===== src/rtl/prog_loader_pkg.sv =====
// Shared types and stream-format constants for the program loader.
//   HDR_LEN        : length header bytes (16-bit little-endian word count)
//   BYTES_PER_WORD : instruction bytes per 32-bit program word
//   state_t        : loader FSM state encoding
package prog_loader_pkg;

    localparam int HDR_LEN        = 2;
    localparam int BYTES_PER_WORD = 4;
    localparam int LEN_W          = 8 * HDR_LEN;
    localparam int WORD_W         = 8 * BYTES_PER_WORD;
    localparam int BYTE_IDX_W     = $clog2(BYTES_PER_WORD);

    typedef enum logic [2:0] {
        ST_IDLE,
        ST_LEN0,
        ST_LEN1,
        ST_DATA,
        ST_WRITE,
        ST_CSUM,
        ST_DONE,
        ST_ERR
    } state_t;

endpackage


===== src/rtl/prog_loader_byte_packer.sv =====
// byte_packer: collects bytes into a little-endian 32-bit word.
//   clk, reset  : system clock, async active-low reset
//   clear       : return to byte 0 with an empty word
//   load        : byte_data is taken this cycle
//   byte_data   : incoming byte
//   word        : assembled word including any byte loaded this cycle, so
//                 the caller can capture a complete word on the 4th byte
//   byte_idx    : slot the next loaded byte goes into
//   word_full   : the byte loaded this cycle completes the word
module byte_packer
    import prog_loader_pkg::*;
(
    input  logic                  clk,
    input  logic                  reset,
    input  logic                  clear,
    input  logic                  load,
    input  logic [7:0]            byte_data,
    output logic [WORD_W-1:0]     word,
    output logic [BYTE_IDX_W-1:0] byte_idx,
    output logic                  word_full
);

    logic [WORD_W-1:0] word_q;

    always_ff @(posedge clk or negedge reset) begin
        if (!reset) begin
            word_q   <= '0;
            byte_idx <= '0;
        end else if (clear) begin
            word_q   <= '0;
            byte_idx <= '0;
        end else if (load) begin
            word_q   <= word;
            byte_idx <= byte_idx + 1'b1;
        end
    end

    always_comb begin
        word = word_q;
        if (load) begin
            word[{byte_idx, 3'b000} +: 8] = byte_data;
        end
    end

    assign word_full = load && (byte_idx == BYTE_IDX_W'(BYTES_PER_WORD - 1));

endmodule


===== src/rtl/prog_loader.sv =====
// prog_loader: receives a length-prefixed, XOR-checksummed byte stream and
// writes it word by word into program memory while holding the core in reset.
//   clk, reset            : system clock, async active-low reset
//   start                 : begin a session (honoured in IDLE, DONE, ERR)
//   rx_data/valid/ready   : byte stream handshake
//   imem_we/addr/wdata    : one-cycle program memory write per word
//   core_reset            : hold processor datapath (loading or failed load)
//   busy, done, error     : session in progress / completed ok / aborted
//
// state    | meaning
// ---------+-----------------------------------------------------------
// IDLE     | waiting for start after reset
// LEN0     | expecting word-count low byte
// LEN1     | expecting word-count high byte; range check on acceptance
// DATA     | collecting instruction bytes, XOR into checksum
// WRITE    | single-cycle memory write of the assembled word
// CSUM     | expecting checksum byte
// DONE     | last session good; core released
// ERR      | last session aborted; core held
module prog_loader
    import prog_loader_pkg::*;
#(
    parameter int          DEPTH_LOG2 = 8,
    parameter logic [63:0] BASE_ADDR  = 64'd0
) (
    input  logic              clk,
    input  logic              reset,
    input  logic              start,
    input  logic [7:0]        rx_data,
    input  logic              rx_valid,
    output logic              rx_ready,
    output logic              imem_we,
    output logic [63:0]       imem_addr,
    output logic [WORD_W-1:0] imem_wdata,
    output logic              core_reset,
    output logic              busy,
    output logic              done,
    output logic              error
);

    localparam int          KW       = DEPTH_LOG2 + 1;
    localparam logic [31:0] CAPACITY = 32'd1 << DEPTH_LOG2;

    state_t                  state;
    state_t                  state_nx;
    logic [LEN_W-1:0]        len;
    logic [KW-1:0]           k;
    logic [7:0]              csum;

    logic                    xfer;
    logic                    start_ok;
    logic                    pk_load;
    logic                    last_word;
    logic [LEN_W-1:0]        len_full;
    logic [WORD_W-1:0]       pk_word;
    logic [BYTE_IDX_W-1:0]   pk_idx;
    logic                    pk_full;

    assign rx_ready = (state == ST_LEN0) || (state == ST_LEN1) ||
                      (state == ST_DATA) || (state == ST_CSUM);
    assign xfer     = rx_valid && rx_ready;
    assign start_ok = start && ((state == ST_IDLE) || (state == ST_DONE) ||
                                (state == ST_ERR));
    assign pk_load  = (state == ST_DATA) && xfer;
    // Full length as it becomes known on the high-byte transfer.
    assign len_full  = {rx_data, len[7:0]};
    assign last_word = (32'(k) + 32'd1) >= 32'(len);

    byte_packer u_packer (
        .clk       (clk),
        .reset     (reset),
        .clear     (start_ok),
        .load      (pk_load),
        .byte_data (rx_data),
        .word      (pk_word),
        .byte_idx  (pk_idx),
        .word_full (pk_full)
    );

    always_ff @(posedge clk or negedge reset) begin
        if (!reset) begin
            state <= ST_IDLE;
        end else begin
            state <= state_nx;
        end
    end

    always_comb begin
        state_nx   = state;
        imem_we    = 1'b0;
        busy       = 1'b0;
        core_reset = 1'b0;
        done       = 1'b0;
        error      = 1'b0;
        case (state)
            ST_IDLE: begin
                if (start_ok) state_nx = ST_LEN0;
            end
            ST_LEN0: begin
                busy       = 1'b1;
                core_reset = 1'b1;
                if (xfer) state_nx = ST_LEN1;
            end
            ST_LEN1: begin
                busy       = 1'b1;
                core_reset = 1'b1;
                if (xfer) begin
                    if (32'(len_full) > CAPACITY) state_nx = ST_ERR;
                    else if (len_full == '0)      state_nx = ST_CSUM;
                    else                          state_nx = ST_DATA;
                end
            end
            ST_DATA: begin
                busy       = 1'b1;
                core_reset = 1'b1;
                if (pk_full) state_nx = ST_WRITE;
            end
            ST_WRITE: begin
                busy       = 1'b1;
                core_reset = 1'b1;
                imem_we    = 1'b1;
                state_nx   = last_word ? ST_CSUM : ST_DATA;
            end
            ST_CSUM: begin
                busy       = 1'b1;
                core_reset = 1'b1;
                if (xfer) state_nx = (rx_data == csum) ? ST_DONE : ST_ERR;
            end
            ST_DONE: begin
                done = 1'b1;
                if (start_ok) state_nx = ST_LEN0;
            end
            ST_ERR: begin
                error      = 1'b1;
                core_reset = 1'b1;
                if (start_ok) state_nx = ST_LEN0;
            end
            default: state_nx = ST_IDLE;
        endcase
    end

    // Address and data are captured on the completing byte so they are
    // stable for the whole WRITE cycle and hold afterwards.
    always_ff @(posedge clk or negedge reset) begin
        if (!reset) begin
            len        <= '0;
            k          <= '0;
            csum       <= '0;
            imem_addr  <= '0;
            imem_wdata <= '0;
        end else begin
            if (start_ok) begin
                len  <= '0;
                k    <= '0;
                csum <= '0;
            end
            if ((state == ST_LEN0) && xfer) len[7:0]  <= rx_data;
            if ((state == ST_LEN1) && xfer) len[15:8] <= rx_data;
            if (pk_load) csum <= csum ^ rx_data;
            if (pk_full) begin
                imem_addr  <= BASE_ADDR + (64'(k) << 2);
                imem_wdata <= pk_word;
            end
            if (state == ST_WRITE) k <= k + 1'b1;
        end
    end

endmodule


===== config.mk =====
export PLATFORM = ihp-sg13g2
export DESIGN_NAME = prog_loader
export DESIGN_NICKNAME = d
export VERILOG_FILES = /design/src/rtl/prog_loader_pkg.sv /design/src/rtl/prog_loader_byte_packer.sv /design/src/rtl/prog_loader.sv
export SDC_FILE = /design/constraint.sdc
export NUM_CORES = 1
export LEC_CHECK = 0
export ABC_AREA = 0
export BUFFER_PORTS_ARGS = -buffer_cell sg13g2_buf_2
export CAP_MARGIN = 20
export CORE_UTILIZATION = 30
export DETAILED_ROUTE_END_ITERATION = 16
export PLACE_DENSITY = 0.46
export SYNTH_ARGS = -nofsm -noshare
export SYNTH_HDL_FRONTEND = slang
export SYNTH_SLANG_ARGS = --single-unit
export TNS_END_PERCENT = 1

===== constraint.sdc =====
create_clock -name clk -period 3.1 [get_ports clk]
set_input_delay 0.62 -clock clk [delete_from_list [all_inputs] [get_ports clk]]
set_output_delay 0.62 -clock clk [all_outputs]
set_load 0.03 [all_outputs]

==> impl_metrics.ini, run 1 <==
[synth]
synth_cell_type_count = 33
synth.avg_cell_area_um2 = 16.7
synth_cells = 581
seq_area_frac_synth_pct = 52.0
synth-seq-cells = 103
yosys_warnings = 1
netlist_area_um2 = 9710

[min_path]
hold_class = flop to flop

[power_and_ir_drop]
powerDensity_nw_per_um2 = 427
power_frac_comb_pct = 21.5
p_int_mw = 3.45
swShare_pct = 25.5
seqPwrFrac_pct = 53.0
ir_drop_uv = 3990
power.switching_mw = 1.18
power.leakage_nw = 1370
clkPwrFrac_pct = 25.5

[finish]
final_cell_area_um2 = 10900
fin_nets = 674
antennaDiodeCount = 0
fill_cells = 2057
drive_gt1_share_pct = 11.8
area_growth_pct = 11.8

[global_routing]
grt_pass1_vias = 4290
grt.overflow.total = 0
grt.total_usage_pct = 5.84
grt_max_degree = 17
grt_pass1_wl_um = 30300
antenna_found_initial = 0

[floorplanning]
die_w_um = 215
fp-row-count = 47
start_util_pct = 30.4
die_height_um = 215
design.die.area_um2 = 46200
core_area_um2 = 31900
io-pin-count = 114
nWellTaps = 0

[cts]
numCtsBuffers = 17
post_cts_resized = 0
post_cts.repair.setup_buffers = 0
htreeDepth = 4
holdBufCountCts = 0
cts_buffer_depth = 2
root_buffer = buf_8
cts.clk_slew.worst_paths_ps = 30
numClockSinks = 103
clock_latency_ps = 300
cts_tree = done

[sta]
drv_fanout = 1
slew_headroom_pct = 85.4
hold_violations = 0
clock.fmax_mhz = 528
worst_clock_skew_ps = 2.18
period_share_pct = 61.0
rsz0062_at_grt = false
setup_tns_ps = 0
setup_viol = 0
setup_slack_ps = 1210
tightest_slew_ps = 367
period_needed_ps = 1890
report.final.slew_viol_count = 0

[placed_design]
port_buffers = 58
post-place-ws_ps = 1000
place_area_um2 = 10100
place.gp.congestion = 0.551
hpwlAfterDp_um = 15400

[route]
post_drt_wl_per_cell_um = 30.0
drt_iter0_drc = 133
drt-total-wl_um = 20100
drtPass1Iterations = 4
wl_metal4_um = 198
metal2Wirelength_um = 10100
vias = 4048
via_per_inst = 6.05
metal3_length_um = 9750
drcViolationCount = 0
final_antenna_net_count = 0

[critical_path]
max_stage_delay_ps = 210
cp_num_buf_inv = 4
path_cells = buf_1 -> inv_1 -> nor2_1 -> nand2_1 -> inv_2 -> buf_2
critPathLaunchType = flop
crit_family = buffers and inverters
required_ps = 2480
end_kind = output pin
critPathKind = flop to output pin
worstPathArrival_ps = 1270
slowest_stage = dfrbpq_1
path_max_fanout = 8

[run_status]
failed_checks = fanout limit
status = complete, but fails checks

[run]
drv_cap = 0
## worst register-to-register path: stages (launching register included)
cell      delay [ps]
dfrbpq_1         180
buf_1            160
inv_2             50
buf_1            140
nor3_1           320
buf_1            300
buf_1            280
mux2_1           220
## sequential cells by signal, summed over array words and instances, names as in the netlist
register	cells
imem_wdata	32
u_packer.word_q	24
len	16
imem_addr	9
k	9
csum	8
state	3
u_packer.byte_idx	2
## layout by cell type (no fill, tap or decap), types with 6 or more instances in the layout
cell type / Yosys / final
inv_1: 15 / 24
a21oi_1: 18 / 18
nor3_1: 10 / 10
nand2b_1: 23 / 23
o21ai_1: 79 / 79
a22oi_1: 6 / 6
nor2_1: 27 / 27
tielo: 1 / 55
nand2_1: 68 / 68
a21o_1: 6 / 6
mux2_1: 43 / 43
and2_1: 7 / 7
dfrbpq_1: 103 / 103
buf_16: 1 / 16
buf_1: 75 / 57
nor4_1: 8 / 8
nand3_1: 24 / 24
nand4_1: 8 / 8
buf_2: 16 / 58
## power groups by stage
stage	clock network [mW]	registers (mW)	logic, mW
global route	1.26	2.49	1.10
CTS	1.21	2.46	1.00
floorplan	0	2.48	0.711
finish	1.18	2.46	0.995
detailed placement	0	2.48	0.997
global placement	0	2.48	0.985
## kinds of logic (layout without fill, tap and decap cells)
group / count (synthesis) / count (layout) / share of synthesized area [%]
simple gates: 194 / 194 / 17.3
buf+inv: 124 / 158 / 11.1
compound gates: 112 / 112 / 11.0
flops: 103 / 103 / 52.0
mux: 43 / 43 / 8.03
xor+xnor: 4 / 4 / 0.598
other cells: 1 / 55 / 0.0747
## final timing paths
kind / slack (ps) / endpoint / cells after the start / startpoint
min in group asynchronous: 550 / imem_wdata[6] / 1 / reset
worst min-delay path: 290 / u_packer.word_q[12] / 2 / u_packer.word_q[12]
worst max-delay path: 1210 / imem_we / 6 / state[2]
worst max register to register: 1330 / imem_wdata[7] / 7 / state[0]
worst min register to register: 290 / u_packer.word_q[12] / 2 / u_packer.word_q[12]
max in group asynchronous: 1730 / u_packer.word_q[22] / 4 / reset
## cell type report
type / instances / area (um^2) / area share (%)
multi-input cells: 353 / 3580 / 33.0
repair buffers: 115 / 940 / 8.65
clock buffers: 17 / 749 / 6.90
inverters: 17 / 96.2 / 0.885
flip-flops and latches: 103 / 5050 / 46.5
tie cells: 55 / 399 / 3.68
clock inverters: 9 / 49.0 / 0.451
## layer usage
metal,vias to the layer above,GRT usage (%),share of wire (%)
Metal5,-,0,0
Metal4,0,0,0.99
Metal3,55,10.5,49
Metal2,1891,13.1,50
Metal1,2102,-,-
## synthesized netlist by cell type
cell,instances,share of area [%]
or4_1,1,0.15
or3_1,2,0.26
nand3b_1,4,0.52
and3_1,4,0.52
nor3_1,10,0.93
dfrbpq_1,103,52
buf_2,16,1.5
a22oi_1,6,0.67
inv_2,2,0.15
inv_1,15,0.84
and4_2,1,0.17
nand2_1,68,5.1
o21ai_1,79,7.4
buf_16,1,0.47
nand3_1,24,2.2
or2_1,3,0.28
and2_1,7,0.65
and4_1,1,0.15
nand4_1,8,0.90
xnor2_1,4,0.60
buf_1,75,5.6
a21oi_1,18,1.7
buf_4,12,1.8
a21o_1,6,0.78
tielo,1,0.075
a221oi_1,3,0.45
buf_8,3,0.73
nor4_1,8,0.90
nor3_2,1,0.17
mux2_1,43,8.0
nand2b_1,23,2.1
nor2_1,27,2.0
nor2b_1,2,0.19
## per-stage QoR
stage	hold WS (ps)	instances	utilization (%)	power, mW
4_1_cts	292	669	34.1	4.67
5_1_grt	307	669	34.1	4.85
3_5_place_dp	284	643	31.6	3.47
3_3_place_gp	282	643	31.6	3.46
2_1_floorplan	267	635	-	3.19
6_report	286	669	34.1	4.64
No activity file was read; power rests on OpenSTA's default activity.
==> inputs of run 2 (changes only) <==
- clock period: 3.1 -> 1.8 ns (I/O delays scaled with it)
==> run 2 against run 1 <==
  * The run still ends with fanout limit unresolved
  * First-iteration DRC count grew 39%
  * Critical path type unchanged
  * Largest cell class unchanged
  * Clock skew grew 3.4 ps
  * Register-to-register slack lost 1000 ps
  * Critical endpoint unchanged
  * Clock-buffer cell count is the same
  * Critical path depth is the same
==> impl_metrics.ini, run 2 (same netlist as run 1, synthesis figures left out) <==
[cts]
root_buffer = buf_8
numCtsBuffers = 17
cts_tree = done
cts.clk_slew.worst_paths_ps = 30
clock_latency_ps = 300
cts_buffer_depth = 2
post_cts.repair.setup_buffers = 0
post_cts_resized = 0
numClockSinks = 103
htreeDepth = 4
holdBufCountCts = 0

[route]
metal2Wirelength_um = 10000
drt_iter0_drc = 185
metal3_length_um = 9790
vias = 4004
via_per_inst = 5.91
final_antenna_net_count = 0
drtPass1Iterations = 4
wl_metal4_um = 315
drcViolationCount = 0
dr.max_layer_used = Metal4
post_drt_wl_per_cell_um = 29.7
drt-total-wl_um = 20100

[finish]
stdcell_count = 678
multi_input_area_um2 = 3580
reg.largest.list = imem_wdata (32), u_packer.word_q (24), len (16)
largest-register = imem_wdata
layout_commonest_cell = dfrbpq_1
fin_util_pct = 34.4
antennaDiodeCount = 0
area_growth_pct = 13.1
regArea_um2 = 5050
largest_reg_flops = 32
final_cell_area_um2 = 11000
fin_nets = 683
fill_cells = 2051
final_cell_mix = 103 x dfrbpq_1, 79 x o21ai_1, 68 x nand2_1
drive_gt1_share_pct = 12.5

[power_and_ir_drop]
clkPwrFrac_pct = 25.4
powerDensity_nw_per_um2 = 728
power_frac_comb_pct = 21.6
seqPwrFrac_pct = 53.1
ir_drop_uv = 25200
swShare_pct = 25.5
power.switching_mw = 2.04
finalPower_mw = 8.00
p_int_mw = 5.96
power.leakage_nw = 1360

[critical_path]
crit_family = buffers and inverters
cp_num_buf_inv = 5
required_ps = 1440
path_max_fanout = 6
end_kind = output pin
path_cells = buf_1 -> inv_2 -> buf_1 -> nand2_1 -> inv_2 -> buf_2
worstPathArrival_ps = 1250
critPathKind = flop to output pin
slowest_stage = dfrbpq_1
critPathLaunchType = flop
max_stage_delay_ps = 230

[sta]
clock.fmax_mhz = 620
period_share_pct = 89.7
worst_clock_skew_ps = 5.54
drv_fanout = 1
setup_slack_ps = 186
tightest_slew_ps = 321
setup_tns_ps = 0
report.final.slew_viol_count = 0
slew_headroom_pct = 87.2
whs_ps = 290
period_needed_ps = 1610
setup_viol = 0
hold_violations = 0
rsz0062_at_grt = false

[floorplanning]
die_w_um = 215
core_area_um2 = 31900
io-pin-count = 114
fp-row-count = 47
nWellTaps = 0
start_util_pct = 30.4
die_height_um = 215
design.die.area_um2 = 46200

[global_routing]
antenna_found_initial = 0
grt_max_degree = 17
grt_pass1_wl_um = 30600
grt.overflow.total = 0
grt.total_usage_pct = 5.93
grt_pass1_vias = 4329

[placed_design]
port_buffers = 58
hpwlAfterDp_um = 15600
post-place-cells = 652
place_area_um2 = 10200
post-place-ws_ps = 215
place.gp.congestion = 0.553

[run]
drv_cap = 0

[run_status]
status = complete, but fails checks
failed_checks = fanout limit

[min_path]
hold_class = flop to flop
run 2: cell types whose count changed in the layout (fill, tap and decap cells not counted), sizes merged:
| cell | change |
|---|---|
| buf | +9 |
run 2: power groups by stage:
stage	Clock [mW]	Combinational, mW	Sequential (mW)
finish	2.03	1.72	4.24
global route	2.16	1.91	4.30
CTS	2.08	1.74	4.25
detailed placement	0	1.74	4.27
global placement	0	1.71	4.27
floorplan	0	1.22	4.28
run 2: metal layers:
layer,vias up,global-route usage (%)
Metal1,2119,-
Metal2,1839,13.5
Metal3,46,10.4
Metal4,0,0
Metal5,-,0
run 2: cell type report:
| class | instances | share of cell area [%] |
|---|---|---|
| timing repair buffer | 124 | 9.66 |
| clock buffer | 17 | 6.82 |
| sequential | 103 | 45.9 |
| multi-input combinational | 353 | 32.6 |
| inverter | 17 | 0.876 |
| clock inverter | 9 | 0.446 |
| tie | 55 | 3.63 |
run 2: path summary, 6_finish.rpt:
| check | slack [ps] | startpoint | endpoint | cells past startpoint |
|---|---|---|---|---|
| max reg2reg | 320 | state[0] | len[1] | 8 |
| max | 190 | state[0] | imem_we | 6 |
| min | 290 | u_packer.word_q[13] | u_packer.word_q[13] | 2 |
| min in group asynchronous | 300 | reset | imem_wdata[6] | 1 |
| max in group asynchronous | 960 | reset | imem_wdata[21] | 3 |
| min reg2reg | 290 | u_packer.word_q[13] | u_packer.word_q[13] | 2 |
run 2: worst register-to-register path: cells and delay by family (launching register included):
kind,cells,stage delay (ps)
DFF,1,240
buffers and inverters,4,520
and+or+nand+nor,3,550
AOI/OAI and AO/OA,1,50
